## src/rtl/dlart_pkg.sv

```systemverilog
// Shared constants, register selector type and base-address helper for the
// multi-channel DL11-compatible line unit.
package dlart_pkg;

    localparam logic [2:0] OffRcsr = 3'd0;
    localparam logic [2:0] OffRbuf = 3'd2;
    localparam logic [2:0] OffXcsr = 3'd4;
    localparam logic [2:0] OffXbuf = 3'd6;

    localparam int unsigned DoneBit  = 7;
    localparam int unsigned IeBit    = 6;
    localparam int unsigned MaintBit = 2;

    localparam logic [21:0] Base0Default = 22'o17777560;
    localparam logic [21:0] Base1Default = 22'o17776500;

    typedef enum logic [1:0] {
        RCSR = 2'd0,
        RBUF = 2'd1,
        XCSR = 2'd2,
        XBUF = 2'd3
    } reg_sel_t;

    // Channel 0 is the console; the rest are packed 8 bytes apart from base1.
    function automatic logic [21:0] chan_base(input int unsigned ch, input logic [21:0] base0,
                                              input logic [21:0] base1);
        return (ch == 0) ? base0 : base1 + 22'(8 * (ch - 1));
    endfunction

endpackage

```

## src/rtl/dlart_multi_if.sv

```systemverilog
// CPU register-access bus between the DCJ11 capture logic (master) and the
// line unit (slave).
interface dlart_multi_if;

    logic        bus_req;
    logic        bus_we;
    logic        bus_byte;
    logic [21:0] bus_addr;
    logic [15:0] bus_wdata;
    logic        bus_init;
    logic        bus_hit;
    logic [15:0] bus_rdata;
    logic        bus_rvalid;

    modport master (
        output bus_req, bus_we, bus_byte, bus_addr, bus_wdata, bus_init,
        input  bus_hit, bus_rdata, bus_rvalid
    );

    modport slave (
        input  bus_req, bus_we, bus_byte, bus_addr, bus_wdata, bus_init,
        output bus_hit, bus_rdata, bus_rvalid
    );

endinterface

```

## src/rtl/dlart_fifo.sv

```systemverilog
// Synchronous FIFO with async reset and sync clear; a push into a full FIFO
// is accepted only when a pop happens in the same cycle.
module dlart_fifo #(
    parameter int unsigned Width = 8,
    parameter int unsigned Depth = 4
) (
    input  logic             clk_i,
    input  logic             rst_i,
    input  logic             clr_i,
    input  logic             push_i,
    input  logic             pop_i,
    input  logic [Width-1:0] wdata_i,
    output logic             full_o,
    output logic             empty_o,
    output logic [Width-1:0] head_o
);

    localparam int unsigned PtrW = $clog2(Depth);
    localparam int unsigned CntW = PtrW + 1;

    logic [Width-1:0] mem_q [Depth];
    logic [PtrW-1:0]  wptr_q, rptr_q;
    logic [CntW-1:0]  cnt_q;
    logic             do_push, do_pop;

    assign full_o  = (cnt_q == CntW'(Depth));
    assign empty_o = (cnt_q == '0);
    assign head_o  = mem_q[rptr_q];

    assign do_pop  = pop_i & ~empty_o;
    assign do_push = push_i & (~full_o | do_pop);

    always_ff @(posedge clk_i or posedge rst_i) begin
        if (rst_i) begin
            wptr_q <= '0;
            rptr_q <= '0;
            cnt_q  <= '0;
        end else if (clr_i) begin
            wptr_q <= '0;
            rptr_q <= '0;
            cnt_q  <= '0;
        end else begin
            if (do_push) wptr_q <= wptr_q + PtrW'(1);
            if (do_pop)  rptr_q <= rptr_q + PtrW'(1);
            case ({do_push, do_pop})
                2'b10:   cnt_q <= cnt_q + CntW'(1);
                2'b01:   cnt_q <= cnt_q - CntW'(1);
                default: cnt_q <= cnt_q;
            endcase
        end
    end

    always_ff @(posedge clk_i) begin
        if (do_push) mem_q[wptr_q] <= wdata_i;
    end

endmodule

```

## src/rtl/dlart_multi.sv

```systemverilog
// N-channel DL11-compatible serial line unit with per-channel RX/TX FIFOs and
// host byte streams. Optional maintenance loopback: define DLART_MAINT_EN.
module dlart_multi
    import dlart_pkg::*;
#(
    parameter int unsigned NCHAN    = 1,
    parameter int unsigned RX_DEPTH = 4,
    parameter int unsigned TX_DEPTH = 4,
    parameter logic [21:0] BASE0    = Base0Default,
    parameter logic [21:0] BASE1    = Base1Default
) (
    input  logic               clk,
    input  logic               rst,
    dlart_multi_if.slave       bus,
    input  logic [8*NCHAN-1:0] host_rx_data,
    input  logic [NCHAN-1:0]   host_rx_valid,
    output logic [NCHAN-1:0]   host_rx_ready,
    output logic [8*NCHAN-1:0] host_tx_data,
    output logic [NCHAN-1:0]   host_tx_valid,
    input  logic [NCHAN-1:0]   host_tx_ready,
    output logic [NCHAN-1:0]   irq_rx,
    output logic [NCHAN-1:0]   irq_tx
);

    logic [NCHAN-1:0] hit_vec;
    reg_sel_t         sel_reg;
    logic             rd_acc, wr_acc;
    logic [21:0]      base;

    logic [NCHAN-1:0] rx_full, rx_empty, tx_full, tx_empty;
    logic [NCHAN-1:0] rx_push, rx_pop, tx_push, tx_pop;
    logic [NCHAN-1:0] maint, tx_ready;
    logic [7:0]       rx_head  [NCHAN];
    logic [7:0]       rx_wdata [NCHAN];
    logic [7:0]       tx_head  [NCHAN];

    logic [NCHAN-1:0] rie_q, tie_q;
    logic [15:0]      rdata_q, rd_mux;
    logic             rvalid_q;

    logic unused_bits;
    assign unused_bits = ^{bus.bus_byte, bus.bus_wdata[15:8], bus.bus_addr[0]};

    always_comb begin
        hit_vec = '0;
        base    = '0;
        for (int unsigned i = 0; i < NCHAN; i++) begin
            base       = chan_base(i, BASE0, BASE1);
            hit_vec[i] = (bus.bus_addr[21:3] == base[21:3]);
        end
    end

    assign sel_reg        = reg_sel_t'(bus.bus_addr[2:1]);
    assign bus.bus_hit    = |hit_vec;
    assign rd_acc         = bus.bus_req & ~bus.bus_we & bus.bus_hit;
    assign wr_acc         = bus.bus_req & bus.bus_we & bus.bus_hit;
    assign bus.bus_rdata  = rdata_q;
    assign bus.bus_rvalid = rvalid_q;

    for (genvar g = 0; g < NCHAN; g++) begin : g_chan
        logic xbuf_wr;

        assign xbuf_wr    = wr_acc & hit_vec[g] & (sel_reg == XBUF);
        assign rx_pop[g]  = rd_acc & hit_vec[g] & (sel_reg == RBUF);
        assign tx_push[g] = xbuf_wr & ~maint[g];
        // In loopback the CPU's own XBUF writes feed the receiver.
        assign rx_push[g]  = maint[g] ? xbuf_wr : (host_rx_valid[g] & host_rx_ready[g]);
        assign rx_wdata[g] = maint[g] ? bus.bus_wdata[7:0] : host_rx_data[8*g +: 8];
        assign tx_pop[g]   = host_tx_valid[g] & host_tx_ready[g];

        assign host_rx_ready[g]        = ~rx_full[g] & ~maint[g];
        assign host_tx_valid[g]        = ~tx_empty[g] & ~maint[g];
        assign host_tx_data[8*g +: 8]  = tx_head[g];
        assign tx_ready[g]             = maint[g] ? ~rx_full[g] : ~tx_full[g];
        assign irq_rx[g]               = rie_q[g] & ~rx_empty[g];
        assign irq_tx[g]               = tie_q[g] & tx_ready[g];

        dlart_fifo #(
            .Width (8),
            .Depth (RX_DEPTH)
        ) u_rx_fifo (
            .clk_i   (clk),
            .rst_i   (rst),
            .clr_i   (bus.bus_init),
            .push_i  (rx_push[g]),
            .pop_i   (rx_pop[g]),
            .wdata_i (rx_wdata[g]),
            .full_o  (rx_full[g]),
            .empty_o (rx_empty[g]),
            .head_o  (rx_head[g])
        );

        dlart_fifo #(
            .Width (8),
            .Depth (TX_DEPTH)
        ) u_tx_fifo (
            .clk_i   (clk),
            .rst_i   (rst),
            .clr_i   (bus.bus_init),
            .push_i  (tx_push[g]),
            .pop_i   (tx_pop[g]),
            .wdata_i (bus.bus_wdata[7:0]),
            .full_o  (tx_full[g]),
            .empty_o (tx_empty[g]),
            .head_o  (tx_head[g])
        );
    end

    always_comb begin
        rd_mux = '0;
        for (int unsigned i = 0; i < NCHAN; i++) begin
            if (hit_vec[i]) begin
                case (sel_reg)
                    RCSR: begin
                        rd_mux[DoneBit] = ~rx_empty[i];
                        rd_mux[IeBit]   = rie_q[i];
                    end
                    RBUF: rd_mux[7:0] = rx_empty[i] ? 8'h00 : rx_head[i];
                    XCSR: begin
                        rd_mux[DoneBit]  = tx_ready[i];
                        rd_mux[IeBit]    = tie_q[i];
                        rd_mux[MaintBit] = maint[i];
                    end
                    default: ;
                endcase
            end
        end
    end

    always_ff @(posedge clk or posedge rst) begin
        if (rst) begin
            rdata_q  <= '0;
            rvalid_q <= 1'b0;
            rie_q    <= '0;
            tie_q    <= '0;
        end else if (bus.bus_init) begin
            rdata_q  <= '0;
            rvalid_q <= 1'b0;
            rie_q    <= '0;
            tie_q    <= '0;
        end else begin
            rvalid_q <= rd_acc;
            if (rd_acc) rdata_q <= rd_mux;
            for (int unsigned i = 0; i < NCHAN; i++) begin
                if (wr_acc && hit_vec[i] && sel_reg == RCSR) rie_q[i] <= bus.bus_wdata[IeBit];
                if (wr_acc && hit_vec[i] && sel_reg == XCSR) tie_q[i] <= bus.bus_wdata[IeBit];
            end
        end
    end

`ifdef DLART_MAINT_EN
    logic [NCHAN-1:0] maint_q;

    always_ff @(posedge clk or posedge rst) begin
        if (rst) begin
            maint_q <= '0;
        end else if (bus.bus_init) begin
            maint_q <= '0;
        end else begin
            for (int unsigned i = 0; i < NCHAN; i++) begin
                if (wr_acc && hit_vec[i] && sel_reg == XCSR) maint_q[i] <= bus.bus_wdata[MaintBit];
            end
        end
    end

    assign maint = maint_q;
`else
    assign maint = '0;
`endif

endmodule

```

## src/flat_wrapper.sv

```systemverilog
// flat-port wrapper written by rule: the top's interface ports become plain ports
module dlart_multi_flat import dlart_pkg::*;
#(
    parameter int unsigned NCHAN    = 1,
    parameter int unsigned RX_DEPTH = 4,
    parameter int unsigned TX_DEPTH = 4,
    parameter logic [21:0] BASE0    = Base0Default,
    parameter logic [21:0] BASE1    = Base1Default
)
  (clk, rst, host_rx_data, host_rx_valid, host_rx_ready, host_tx_data, host_tx_valid, host_tx_ready, irq_rx, irq_tx, bus_bus_req, bus_bus_we, bus_bus_byte, bus_bus_addr, bus_bus_wdata, bus_bus_init, bus_bus_hit, bus_bus_rdata, bus_bus_rvalid);
  dlart_multi_if bus_i ();
  input  logic clk;
  input  logic rst;
  input  logic [8*NCHAN-1:0] host_rx_data;
  input  logic [NCHAN-1:0] host_rx_valid;
  output logic [NCHAN-1:0] host_rx_ready;
  output logic [8*NCHAN-1:0] host_tx_data;
  output logic [NCHAN-1:0] host_tx_valid;
  input  logic [NCHAN-1:0] host_tx_ready;
  output logic [NCHAN-1:0] irq_rx;
  output logic [NCHAN-1:0] irq_tx;
  input wire logic [$bits(bus_i.bus_req)-1:0] bus_bus_req;
  input wire logic [$bits(bus_i.bus_we)-1:0] bus_bus_we;
  input wire logic [$bits(bus_i.bus_byte)-1:0] bus_bus_byte;
  input wire logic [$bits(bus_i.bus_addr)-1:0] bus_bus_addr;
  input wire logic [$bits(bus_i.bus_wdata)-1:0] bus_bus_wdata;
  input wire logic [$bits(bus_i.bus_init)-1:0] bus_bus_init;
  output wire logic [$bits(bus_i.bus_hit)-1:0] bus_bus_hit;
  output wire logic [$bits(bus_i.bus_rdata)-1:0] bus_bus_rdata;
  output wire logic [$bits(bus_i.bus_rvalid)-1:0] bus_bus_rvalid;
  assign bus_i.bus_req = bus_bus_req;
  assign bus_i.bus_we = bus_bus_we;
  assign bus_i.bus_byte = bus_bus_byte;
  assign bus_i.bus_addr = bus_bus_addr;
  assign bus_i.bus_wdata = bus_bus_wdata;
  assign bus_i.bus_init = bus_bus_init;
  assign bus_bus_hit = bus_i.bus_hit;
  assign bus_bus_rdata = bus_i.bus_rdata;
  assign bus_bus_rvalid = bus_i.bus_rvalid;
  dlart_multi #(.NCHAN(NCHAN), .RX_DEPTH(RX_DEPTH), .TX_DEPTH(TX_DEPTH), .BASE0(BASE0), .BASE1(BASE1)) u_core (.clk(clk), .rst(rst), .bus(bus_i), .host_rx_data(host_rx_data), .host_rx_valid(host_rx_valid), .host_rx_ready(host_rx_ready), .host_tx_data(host_tx_data), .host_tx_valid(host_tx_valid), .host_tx_ready(host_tx_ready), .irq_rx(irq_rx), .irq_tx(irq_tx));
endmodule
```

## config.mk

```make
export PLATFORM = asap7
export DESIGN_NAME = dlart_multi_flat
export DESIGN_NICKNAME = d
export VERILOG_FILES = /design/src/rtl/dlart_pkg.sv /design/src/rtl/dlart_multi_if.sv /design/src/rtl/dlart_fifo.sv /design/src/rtl/dlart_multi.sv /design/src/flat_wrapper.sv
export SDC_FILE = /design/constraint.sdc
export NUM_CORES = 1
export LEC_CHECK = 0
export BUFFER_PORTS_ARGS = -buffer_cell BUFx3_ASAP7_75t_R
export CORE_ASPECT_RATIO = 0.6
export CORE_MARGIN = 0.5
export CORE_UTILIZATION = 40
export CORNER = BC
export CTS_CLUSTER_DIAMETER = 8
export DETAILED_ROUTE_END_ITERATION = 8
export PLACE_DENSITY = 0.6
export SLEW_MARGIN = 30
export SYNTH_ARGS = -nofsm -noshare
export SYNTH_HDL_FRONTEND = slang
export SYNTH_HIERARCHICAL = 1
export SYNTH_MINIMUM_KEEP_SIZE = 0
export SYNTH_SLANG_ARGS = --single-unit
```

## constraint.sdc

```tcl
# times in ps, capacitances in fF
create_clock -name clk -period 280 [get_ports clk]
set_input_delay 14 -clock clk [delete_from_list [all_inputs] [get_ports clk]]
set_output_delay 14 -clock clk [all_outputs]
set_load 3 [all_outputs]
```

[After elaboration in Yosys (flattened, before gate mapping)]
Memories as Yosys holds them, arrays and structs flattened.
Index checks and enable logic that the tools add are counted.
Operators by class
  add/sub/neg operators: 8
  multipliers: 0
  divide/modulo/power cells: 0
  magnitude comparators: 0
  eq/ne operators: 10
  shift-type cells: 0
  muxes and demuxes: 29
  bitwise gates (word level): 23
  reductions and logical operators: 15
Operator list (number)
  $mux 16: 2
  $eq 19x19->1 const B: 1
  $mux 2: 9
  $and 1x1->1: 16
  $mux 8: 2
  $reduce_bool 2->1: 7
  $pmux 3 s2: 2
  $mux 1: 10
  $mux 3: 3
  $add 2x1->2 const B: 4
  $eq 2x2->1 const B: 4
  $add 3x1->3 const B: 2
  $eq 2x1->1 const B: 3
  $eq 3x3->1 const B: 2
  $logic_not 3->1: 2
  $pmux 2 s3: 1
  $reduce_bool 3->1: 2
  $sub 3x1->3 const B: 2
  $not 1->1: 5
  $logic_and 1x1->1: 3
  $logic_not 2->1: 1
  $or 1x1->1: 2
Word-level totals
  bits in registers: 33
  latch bits: 0
  bits in writable memories: 64
  memory bits (read-only): 0
  output and inout bits: 30
  memories: 2
Memory list
  u_core.g_chan[0].u_rx_fifo.mem_q: depth 4, bits a word 8, rd ports 1, clocked after memory_dff 0, wr ports 1, RTL line dlart_fifo.sv:21  | logic [Width-1:0] mem_q [Depth];
  u_core.g_chan[0].u_tx_fifo.mem_q: depth 4, bits a word 8, rd ports 1, clocked after memory_dff 0, wr ports 1, RTL line dlart_fifo.sv:21

[Depth between registers and ports, before layout]
Gate-level depths: netlist (run 1).
  depth in word-level cells: 11
  mapped depth: 12
  depth with buffers taken out: 8

[Hierarchy]
Netlist (run 1), hierarchy kept.
Modules (own cells, without submodules)
  dlart_fifo: times used 2, cells an instance 220, area an instance 28.708 um2, sequential area each 11.985 um2
  dlart_multi: times used 1, cells an instance 100, area an instance 12.320 um2, sequential area each 4.170 um2

[Worst setup path after synthesis (run 1)]
OpenSTA, ideal clock, no wires.
  kind: input port to flip-flop
  from: input bus_bus_addr[6]
  to: memory u_core.g_chan[0].u_tx_fifo.mem_q[0][5]
  setup time: 15.0 ps
  arrival: 221.3 ps
  required time: 265.0 ps
  setup slack: 43.6 ps
  cell stages on the path: 11
  buffers on the path: 3
  cell sequence: AND4x1 > AND5x2 > AND3x1 > AND4x1 > BUFx3 > NAND3x1 > AO21x1 > BUFx6f > BUFx12f > NAND2x1 > OA21x2
Between the ends
  word-level cells in the longest chain between the ends: 7
RTL lines
  start, declared: RTL line flat_wrapper.sv:25  | input wire logic [$bits(bus_i.bus_addr)-1:0] bus_bus_addr;
  $eq 19x19->1 *: RTL line dlart_multi.sv:49  | hit_vec[i] = (bus.bus_addr[21:3] == base[21:3]);
  via bus_bus_hit: RTL line flat_wrapper.sv:28  | output wire logic [$bits(bus_i.bus_hit)-1:0] bus_bus_hit;
  $and 1x1->1: RTL line dlart_multi.sv:56  | assign wr_acc = bus.bus_req & bus.bus_we & bus.bus_hit;
  $and 1x1->1 * (2 in series): RTL line dlart_multi.sv:63  | assign xbuf_wr = wr_acc & hit_vec[g] & (sel_reg == XBUF);
  via u_core.g_chan[0].xbuf_wr: RTL line dlart_multi.sv:61  | logic xbuf_wr;
  $and 1x1->1 *: RTL line dlart_fifo.sv:31  | assign do_push = push_i & (~full_o | do_pop);
  $mux 1 *: RTL line dlart_fifo.sv:54  | if (do_push) mem_q[wptr_q] <= wdata_i;
  $mux 1 (implied by the code) *: RTL line dlart_fifo.sv:54
  end, declared: RTL line dlart_fifo.sv:21
The timed path passes the listed nets; every way through them passes the cells marked *.

[Worst setup path in the final report (run 1)]
  from: register u_core.g_chan[0].u_rx_fifo.cnt_q[0]
  to: memory u_core.g_chan[0].u_rx_fifo.mem_q[1][1]
Between the ends
  elaborated cells on any way between the ends: 10
  classes of those cells: 1 x eq/ne; 2 x mux; 6 x bitwise; 1 x reduce/logical
RTL lines
  start, declared: RTL line dlart_fifo.sv:23  | logic [CntW-1:0] cnt_q;
  start signal, assigned: RTL line dlart_fifo.sv:46  | 2'b10: cnt_q <= cnt_q + CntW'(1);
  start signal, assigned: RTL line dlart_fifo.sv:47  | 2'b01: cnt_q <= cnt_q - CntW'(1);
  start signal, assigned: RTL line dlart_fifo.sv:48  | default: cnt_q <= cnt_q;
  $eq 3x3->1: RTL line dlart_fifo.sv:26  | assign full_o = (cnt_q == CntW'(Depth));
  via u_core.rx_full: RTL line dlart_multi.sv:30  | logic [NCHAN-1:0] rx_full, rx_empty, tx_full, tx_empty;
  $not 1->1: RTL line dlart_multi.sv:71  | assign host_rx_ready[g] = ~rx_full[g] & ~maint[g];
  $and 1x1->1: RTL line dlart_multi.sv:67  | assign rx_push[g] = maint[g] ? xbuf_wr : (host_rx_valid[g] & host_rx_ready[g]);
  via u_core.rx_push: RTL line dlart_multi.sv:31  | logic [NCHAN-1:0] rx_push, rx_pop, tx_push, tx_pop;
  $and 1x1->1: RTL line dlart_fifo.sv:31
  $mux 1: RTL line dlart_fifo.sv:54
  $mux 1 (implied by the code): RTL line dlart_fifo.sv:54
  end, declared: RTL line dlart_fifo.sv:21
The timed path passes the listed nets, and every way through them passes these cells.

==> results.json, run 1 <==
{
  "status": "finished clean",
  "wl_per_cell_um": 1.79,
  "viasPerCell": 6.73,
  "final_cell_mix": "NAND2x1, OA21x2, BUFx3, INVx1, DFFHQNx1",
  "synth_area_um2": 69.7,
  "cts_buffers": 9,
  "clk_pin_slew_ps": 19,
  "path_class": "register to register",
  "finalSetupViolCount": 0,
  "n_fill_cell": 861,
  "hold_buffers": 39,
  "ant_nets": 0,
  "cts_tree": "built",
  "drcViolationCount": 0,
  "end_kind": "register",
  "fmax_ghz": 4.24,
  "gp_congestion": 0.544,
  "fin_worst_skew_ps": 3.15,
  "syn_area_per_cell_um2": 0.129,
  "hold_viol_final": 0,
  "drive_gt1_share_pct": 39.8,
  "preCtsSetupSlack_ps": 21.0,
  "cp.arrival_ps": 277,
  "fin_nets": 712,
  "area_delta_synth_final_pct": 15.4,
  "fin_crit_ps": 236,
  "holdCritPathClass": "input pin to register",
  "numPortBuffers": 65,
  "die_area_um2": 203,
  "dpl.cell_count": 681,
  "hpwl_um": 967,
  "grt_max_degree": 21,
  "finalCritPeriodShare_pct": 84.3,
  "place_area_um2": 75.9,
  "slew_violations": 0,
  "grt_use_total_pct": 8.31,
  "netlist_instances": 540,
  "layout_setup_ws_ps": 44.0,
  "critPathMaxFanout": 8,
  "grt_pass1_wl_um": 2110,
  "holdWs_ps": 2.88,
  "leakage_nw": 51.5,
  "ff2ff_path_depth": 9,
  "rsz0062_at_grt": "no",
  "critPathLaunchType": "register",
  "h-tree-depth": 3,
  "vias": 4959,
  "dieHeight_um": 11.2,
  "synth_warnings": 35,
  "insertion_delay_ps": 49,
  "p_total_mw": 1.05,
  "wirelength_um": 1320,
  "ys_ff_latch": 89,
  "cap_violations": 0,
  "relSlewSlack_pct": 68.4,
  "root_buffer": "BUFx4",
  "synth_cell_types": 35,
  "stdcell_area_um2": 80.5,
  "grt_pass1_vias": 4465,
  "layout_commonest_cell": "NAND2x1",
  "finalNonFillerCells": 737,
  "clockBufferDepth": 2,
  "rows": 37,
  "fp.dieW_um": 18.0,
  "critPathRequiredTime_ps": 321,
  "core-area_um2": 169,
  "peakVddDrop_mv": 3.28,
  "postCtsSetupRepairBufs": 0,
  "initial_core_util_pct": 41.2,
  "firstDrtPassIters": 3,
  "cts_resized": 0,
  "power.density_mw_per_mm2": 13000,
  "ys_seq_area_share_pct": 40.4,
  "io_pins": 84,
  "gr-total-overflow": 0,
  "setup_tns_ps": 0,
  "tightest_slew_ps": 101,
  "drt_iter0_drc": 80,
  "cts.sinks": 89,
  "hold_path_depth": 4,
  "diodes": 0,
  "fin_util_pct": 47.5
}
-- layout make-up --
class	instances	area [um^2]	share of cell area, %
tie	33	1.44	1.79
sequential	89	28.1	35.0
timing repair buffer	114	9.39	11.7
clock inverter	4	0.321	0.398
clock buffer	12	1.40	1.74
inverter	68	3.00	3.73
tap	74	2.16	2.68
multi-input combinational	343	34.6	43.0
-- kinds of logic (layout without fill, tap and decap cells) --
group                     Yosys count  count (layout)  share of synthesized area, %
DFF                                89              89                          40.4
buffers and inverters             104             198                          9.72
xor gates and xnor gates            2               2                         0.502
other                               4              33                         0.251
AOI/OAI and AO/OA                 161             161                          24.5
and+or+nand+nor                   180             180                          24.7
-- worst max-delay path: stages, from the launching register on --
cell         delay (ps)
DFFASRHQNx1          60
AND2x4               25
AND2x2               15
INVx1                 7
AND2x2               25
INVx2                12
AOI211x1             23
BUFx3                25
AND3x1               19
AO21x1               12
-- Yosys cell counts (all sizes together) --
cell type	n	area share, %
AO22	1	0.19
OA211	20	3.3
OR2	8	1.0
AND4	6	0.90
AND5	5	1.6
OR4	2	0.29
AO21	42	5.3
OAI21	7	1.2
OR3	15	2.2
AND3	29	3.7
OA21	75	11
XNOR2	2	0.50
NAND2	94	12
TIELO	1	0.063
NOR2	8	1.3
AO211	4	1.3
AOI211	2	0.50
AOI21	10	1.7
DFFASRHQN	25	14
DFFHQN	64	27
TIEHI	3	0.19
AND2	11	1.5
INV	68	4.3
NAND3	2	0.46
BUF	36	5.4
-- metal layers --
| layer | track usage, % | share of wire, % | wire [um] | vias to the layer above |
|---|---|---|---|---|
| M5 | 1.41 | 1.7 | 23 | 0 |
| M2 | 21.1 | 46 | 605 | 2677 |
| M4 | 3.79 | 10 | 132 | 37 |
| M6 | 0 | 0 | 0 | 0 |
| M1 | - | - | - | 1981 |
| M3 | 14.6 | 42 | 559 | 264 |
| M7 | 0 | 0 | 0 | - |
-- where the power goes --
part / total [mW] / switching, mW / internal [mW] / leakage [nW]
Sequential: 0.532 / 0.0357 / 0.496 / 11.4
Combinational: 0.218 / 0.0882 / 0.129 / 38.7
Clock: 0.298 / 0.168 / 0.130 / 1.34
Total: 1.05 / 0.292 / 0.755 / 51.5
-- path summary, 6_finish.rpt --
kind / from / endpoint / slack, ps
worst min register to register: u_core/g_chan[0].u_tx_fifo/mem_q[1][5]$_DFFE_PP_ / u_core/g_chan[0].u_tx_fifo/mem_q[1][5]$_DFFE_PP_ / 45
min in group asynchronous: rst / u_core/g_chan[0].u_tx_fifo/cnt_q[0]$_DFFE_PP0P_ / 11
worst max register to register: u_core/g_chan[0].u_rx_fifo/cnt_q[0]$_DFFE_PP0P_ / u_core/g_chan[0].u_rx_fifo/mem_q[1][1]$_DFFE_PP_ / 44
worst min-delay path: bus_bus_wdata[6] / u_core/g_chan[0].u_tx_fifo/mem_q[1][6]$_DFFE_PP_ / 3
worst max-delay path: u_core/g_chan[0].u_rx_fifo/cnt_q[0]$_DFFE_PP0P_ / u_core/g_chan[0].u_rx_fifo/mem_q[1][1]$_DFFE_PP_ / 44
max in group asynchronous: rst / u_core/bus.bus_rdata[3]$_DFFE_PP0P_ / 247
-- registers in the layout, indices dropped and copies added, names as in the netlist, 2 cells and up --
register,flops
u_core/g_chan.u_rx_fifo/rptr_q,2
u_core/g_chan.u_rx_fifo/mem_q,32
u_core/g_chan.u_rx_fifo/cnt_q,3
u_core/bus.bus_rdata,8
u_core/g_chan.u_tx_fifo/mem_q,32
u_core/g_chan.u_tx_fifo/rptr_q,2
u_core/g_chan.u_tx_fifo/wptr_q,2
u_core/g_chan.u_tx_fifo/cnt_q,3
u_core/g_chan.u_rx_fifo/wptr_q,2
Power figures use the tool's default switching activity.
==> run 2: changes to the inputs <==
Settings changed: PLACE_DENSITY 0.6 to 0.62.
Clock period 280 ps to 213 ps, I/O delays scaled along.
==> results.json, run 2 (synthesis results as in run 1) <==
{
  "dieHeight_um": 11.2,
  "topRoutingLayerUsed": "M5",
  "clk_pin_slew_ps": 21,
  "rrSetupSlack_ps": 5,
  "layout_commonest_cell": "BUFx3",
  "cap_violations": 0,
  "place_area_um2": 79.1,
  "h-tree-depth": 3,
  "rows": 37,
  "status": "finished clean",
  "cts_buffers": 9,
  "layout_setup_ws_ps": 4.82,
  "ant_nets": 0,
  "drcViolationCount": 0,
  "leakage_nw": 58.2,
  "path_class": "register to register",
  "drt_iter0_drc": 101,
  "slew_violations": 0,
  "final_cell_mix": "BUFx3, NAND2x1, OA21x2, INVx1, DFFHQNx1",
  "fin_nets": 762,
  "finalSetupViolCount": 0,
  "relSlewSlack_pct": 77.6,
  "drt-m2-wl_um": 626,
  "peakVddDrop_mv": 3.99,
  "rsz0062_at_grt": "yes",
  "wl_m3_um": 586,
  "wl_per_cell_um": 1.73,
  "hpwl_um": 1020,
  "grt_pass1_vias": 4748,
  "tightest_slew_ps": 71.7,
  "core-area_um2": 169,
  "root_buffer": "BUFx4",
  "preCtsSetupSlack_ps": -16.1,
  "clockBufferDepth": 2,
  "n_fill_cell": 854,
  "wirelength_um": 1360,
  "firstDrtPassIters": 4,
  "gp_congestion": 0.558,
  "area_delta_synth_final_pct": 23.3,
  "die_area_um2": 203,
  "power.density_mw_per_mm2": 16800,
  "viasPerCell": 6.54,
  "cts.sinks": 89,
  "end_kind": "register",
  "cts_tree": "built",
  "initial_core_util_pct": 41.2,
  "finalCritPeriodShare_pct": 97.7,
  "numPortBuffers": 65,
  "holdCritPathClass": "input pin to register",
  "critPathMaxFanout": 13,
  "grt_max_degree": 25,
  "critPathLaunchType": "register",
  "fmax_ghz": 4.80,
  "stdcell_area_um2": 86.0,
  "gr-total-overflow": 0,
  "diodes": 0,
  "fp.dieW_um": 18.0,
  "vias": 5146,
  "grt_use_total_pct": 8.52,
  "critPathRequiredTime_ps": 256,
  "io_pins": 84,
  "fin_worst_skew_ps": 3.54,
  "insertion_delay_ps": 50,
  "cp.arrival_ps": 251,
  "wl_m4_um": 114,
  "hold_viol_final": 0,
  "grt_pass1_wl_um": 2170,
  "drive_gt1_share_pct": 45.0,
  "fin_crit_ps": 208
}
run 2: changes by cell type in the layout (fill, tap and decap cells not counted), sizes merged:
cell	before	now
CKINVDC	0	1
BUF	126	178
INV	72	69
run 2: timing repair:
item,CTS,global route
setup endpoints to repair,5,10
gates resized for setup,1,3
hold endpoints to repair,96,22
cloned,0,0
setup buffers,0,5
hold buffers,48,9
run 2: area by class of cell:
class                           count  area (um^2)  area share, %
Multi-Input combinational cell    343         35.2           40.9
Tie cell                           33         1.44           1.68
Inverter                           68         3.08           3.58
Tap cell                           74         2.16           2.51
Clock inverter                      2        0.408          0.475
Timing Repair Buffer              164         13.8           16.1
Sequential cell                    89         28.1           32.7
Clock buffer                       14         1.78           2.07
run 2: worst max-delay path, stage by stage, from the launching register on:
cell and delay, ps:
DFFASRHQNx1 48, AND2x4 22, AND2x4 15, INVx4 5
AND2x4 18, NAND2x1 8, AO211x2 31, BUFx6f 22
NAND2x1 7, OA21x2 16
run 2: worst paths after layout:
| kind | endpoint | cells after the start | from |
|---|---|---|---|
| min in group asynchronous | u_core/g_chan[0].u_tx_fifo/cnt_q[2]$_DFFE_PP0P_ | 5 | rst |
| hold reg to reg | u_core/g_chan[0].u_rx_fifo/mem_q[1][1]$_DFFE_PP_ | 2 | u_core/g_chan[0].u_rx_fifo/mem_q[1][1]$_DFFE_PP_ |
| setup / recovery | u_core/g_chan[0].u_rx_fifo/mem_q[2][4]$_DFFE_PP_ | 9 | u_core/g_chan[0].u_rx_fifo/cnt_q[0]$_DFFE_PP0P_ |
| hold / removal | u_core/g_chan[0].u_tx_fifo/mem_q[2][7]$_DFFE_PP_ | 4 | bus_bus_wdata[7] |
| max in group asynchronous | u_core/bus.bus_rvalid$_DFF_PP0_ | 5 | rst |
| setup reg to reg | u_core/g_chan[0].u_rx_fifo/mem_q[2][4]$_DFFE_PP_ | 9 | u_core/g_chan[0].u_rx_fifo/cnt_q[0]$_DFFE_PP0P_ |
run 2: where the power goes:
part,switching [mW],internal (mW)
registers,0.0445,0.652
logic,0.124,0.187
clock network,0.226,0.214
run 2: per-layer routing:
| metal | vias to the layer above | GRT usage [%] |
|---|---|---|
| M1 | 2081 | - |
| M2 | 2744 | 22.0 |
| M3 | 261 | 14.9 |
| M4 | 60 | 3.15 |
| M5 | 0 | 1.81 |
| M6 | 0 | 0 |
| M7 | - | 0 |
run 2: stage by stage:
stage          total power, mW  TNS [ps]  instances  utilization [%]  hold WS, ps
2_1_floorplan            0.953     -76.6        569                -         4.68
3_5_place_dp             0.999      -461        709             46.7         22.6
3_3_place_gp             0.997      -417        709             46.7         22.1
4_1_cts                   1.45         0        773             50.1        0.233
6_report                  1.45         0        787             50.8         1.20
5_1_grt                   1.49     -1.48        787             50.8       0.0148
==> run 3: changes to the inputs <==
Settings changed: SETUP_SLACK_MARGIN set to 30.0.
==> results.json, run 3 (synthesis results as in run 1) <==
{
  "wl_m4_um": 162,
  "layout_setup_ws_ps": 9.42,
  "multi_input_area_um2": 38.0,
  "pwr-share-clk_pct": 28.7,
  "fin_crit_ps": 204,
  "viasPerCell": 6.74,
  "power.density_mw_per_mm2": 15800,
  "die_area_um2": 203,
  "dpl.cell_count": 710,
  "grt_pass1_vias": 5069,
  "critPathMaxFanout": 5,
  "diodes": 0,
  "stdcell_area_um2": 91.8,
  "vias": 5478,
  "n_fill_cell": 863,
  "end_kind": "output pin",
  "gp_congestion": 0.548,
  "wl_m3_um": 650,
  "cp.arrival_ps": 193,
  "core-area_um2": 169,
  "finalCritPeriodShare_pct": 95.6,
  "gr-total-overflow": 0,
  "initial_core_util_pct": 41.2,
  "cts.sinks": 89,
  "wirelength_um": 1550,
  "rsz0062_at_grt": "yes",
  "register_area_um2": 28.1,
  "ant_nets": 0,
  "drcViolationCount": 0,
  "fin_nets": 788,
  "slew_violations": 0,
  "preCtsSetupSlack_ps": -17.1,
  "cts_tree": "built",
  "cap_violations": 0,
  "rows": 37,
  "comb_power_share_pct": 23.0,
  "fp.dieW_um": 18.0,
  "finalSetupViolCount": 0,
  "peakVddDrop_mv": 4.86,
  "area_delta_synth_final_pct": 31.7,
  "cts_buffers": 9,
  "sw_frac_of_total_pct": 27.6,
  "drive_gt1_share_pct": 52.1,
  "status": "finished clean",
  "path_class": "register to output pin",
  "drt-m2-wl_um": 709,
  "fin_worst_skew_ps": 2.91,
  "fmax_ghz": 4.91,
  "final_cell_mix": "BUFx3, OA21x2, DFFHQNx1, INVx1, NAND2x1",
  "dieHeight_um": 11.2,
  "clk_pin_slew_ps": 19,
  "critPathRequiredTime_ps": 202,
  "finalNonFillerCells": 813,
  "internal-power_mw": 1.05,
  "io_pins": 84,
  "fin_util_pct": 54.2,
  "h-tree-depth": 3,
  "drt_iter0_drc": 120,
  "grt_max_degree": 25,
  "p_switching_mw": 0.400,
  "setup_tns_ps": 0,
  "relSlewSlack_pct": 77.0,
  "critPathLaunchType": "register",
  "clockBufferDepth": 2,
  "grt_pass1_wl_um": 2450,
  "leakage_nw": 67.2,
  "wl_per_cell_um": 1.91,
  "tightest_slew_ps": 73.8,
  "firstDrtPassIters": 2,
  "holdCritPathClass": "input pin to register",
  "insertion_delay_ps": 49,
  "p_seq_share_pct": 48.3,
  "hold_viol_final": 0,
  "root_buffer": "BUFx4",
  "hpwl_um": 1030,
  "layout_commonest_cell": "BUFx3",
  "place_area_um2": 79.6,
  "grt_use_total_pct": 9.66,
  "numPortBuffers": 65
}
run 3: stage by stage:
step	hold WS, ps	total power [mW]
6_report	2.22	1.45
5_1_grt	0.161	1.49
4_1_cts	0.0447	1.44
3_5_place_dp	21.7	1.00
3_3_place_gp	20.9	0.998
2_1_floorplan	4.68	0.953
run 3: repair_timing:
item	CTS	global route
cloned	8	1
hold endpoints to repair	104	14
pin swaps	19	18
resized for setup	39	30
setup buffers	18	6
hold buffers	48	6
endpoints found under the setup margin	85	89
run 3: final timing paths:
check                      cells past startpoint  slack [ps]                                             start                                               end
max                                            6           9  u_core/g_chan[0].u_tx_fifo/rptr_q[0]$_DFFE_PP0P_                                   host_tx_data[1]
min                                            4           2                                  bus_bus_wdata[2]  u_core/g_chan[0].u_tx_fifo/mem_q[2][2]$_DFFE_PP_
max reg2reg                                    9          10   u_core/g_chan[0].u_tx_fifo/cnt_q[0]$_DFFE_PP0P_  u_core/g_chan[0].u_tx_fifo/mem_q[2][1]$_DFFE_PP_
min reg2reg                                    2          44  u_core/g_chan[0].u_rx_fifo/mem_q[1][5]$_DFFE_PP_  u_core/g_chan[0].u_rx_fifo/mem_q[1][5]$_DFFE_PP_
max in group asynchronous                      5         182                                               rst               u_core/bus.bus_rdata[2]$_DFFE_PP0P_
min in group asynchronous                      5           9                                               rst   u_core/g_chan[0].u_rx_fifo/cnt_q[0]$_DFFE_PP0P_
run 3: per-layer routing:
metal | share of wire [%] | GRT usage, %
M7 | 0 | 0
M4 | 10 | 3.24
M5 | 1.9 | 1.86
M6 | 0 | 0
M3 | 42 | 16.8
M2 | 46 | 25.6
run 3: final cells by class:
class                   instances  share of cell area (%)
repair buffers                187                    18.6
clock buffers                  15                    1.92
clock inverters                 1                  0.0794
well taps                      74                    2.35
flip-flops and latches         89                    30.6
inverters                      68                    3.51
tie cells                      33                    1.57
multi-input cells             346                    41.3
run 3: critical path, cell delays in order, from the launching register on:
cell	delay (ps)
DFFASRHQNx1	44
BUFx6f	17
BUFx12f	14
NAND2x1	6
OA211x2	27
AO21x1	16
BUFx3	15
run 3: power groups by stage:
stage,Combinational [mW],Clock [mW],Sequential [mW]
finish,0.334,0.416,0.700
global route,0.349,0.437,0.703
CTS,0.325,0.420,0.699
detailed placement,0.283,0,0.719
global placement,0.280,0,0.718
floorplan,0.236,0,0.716
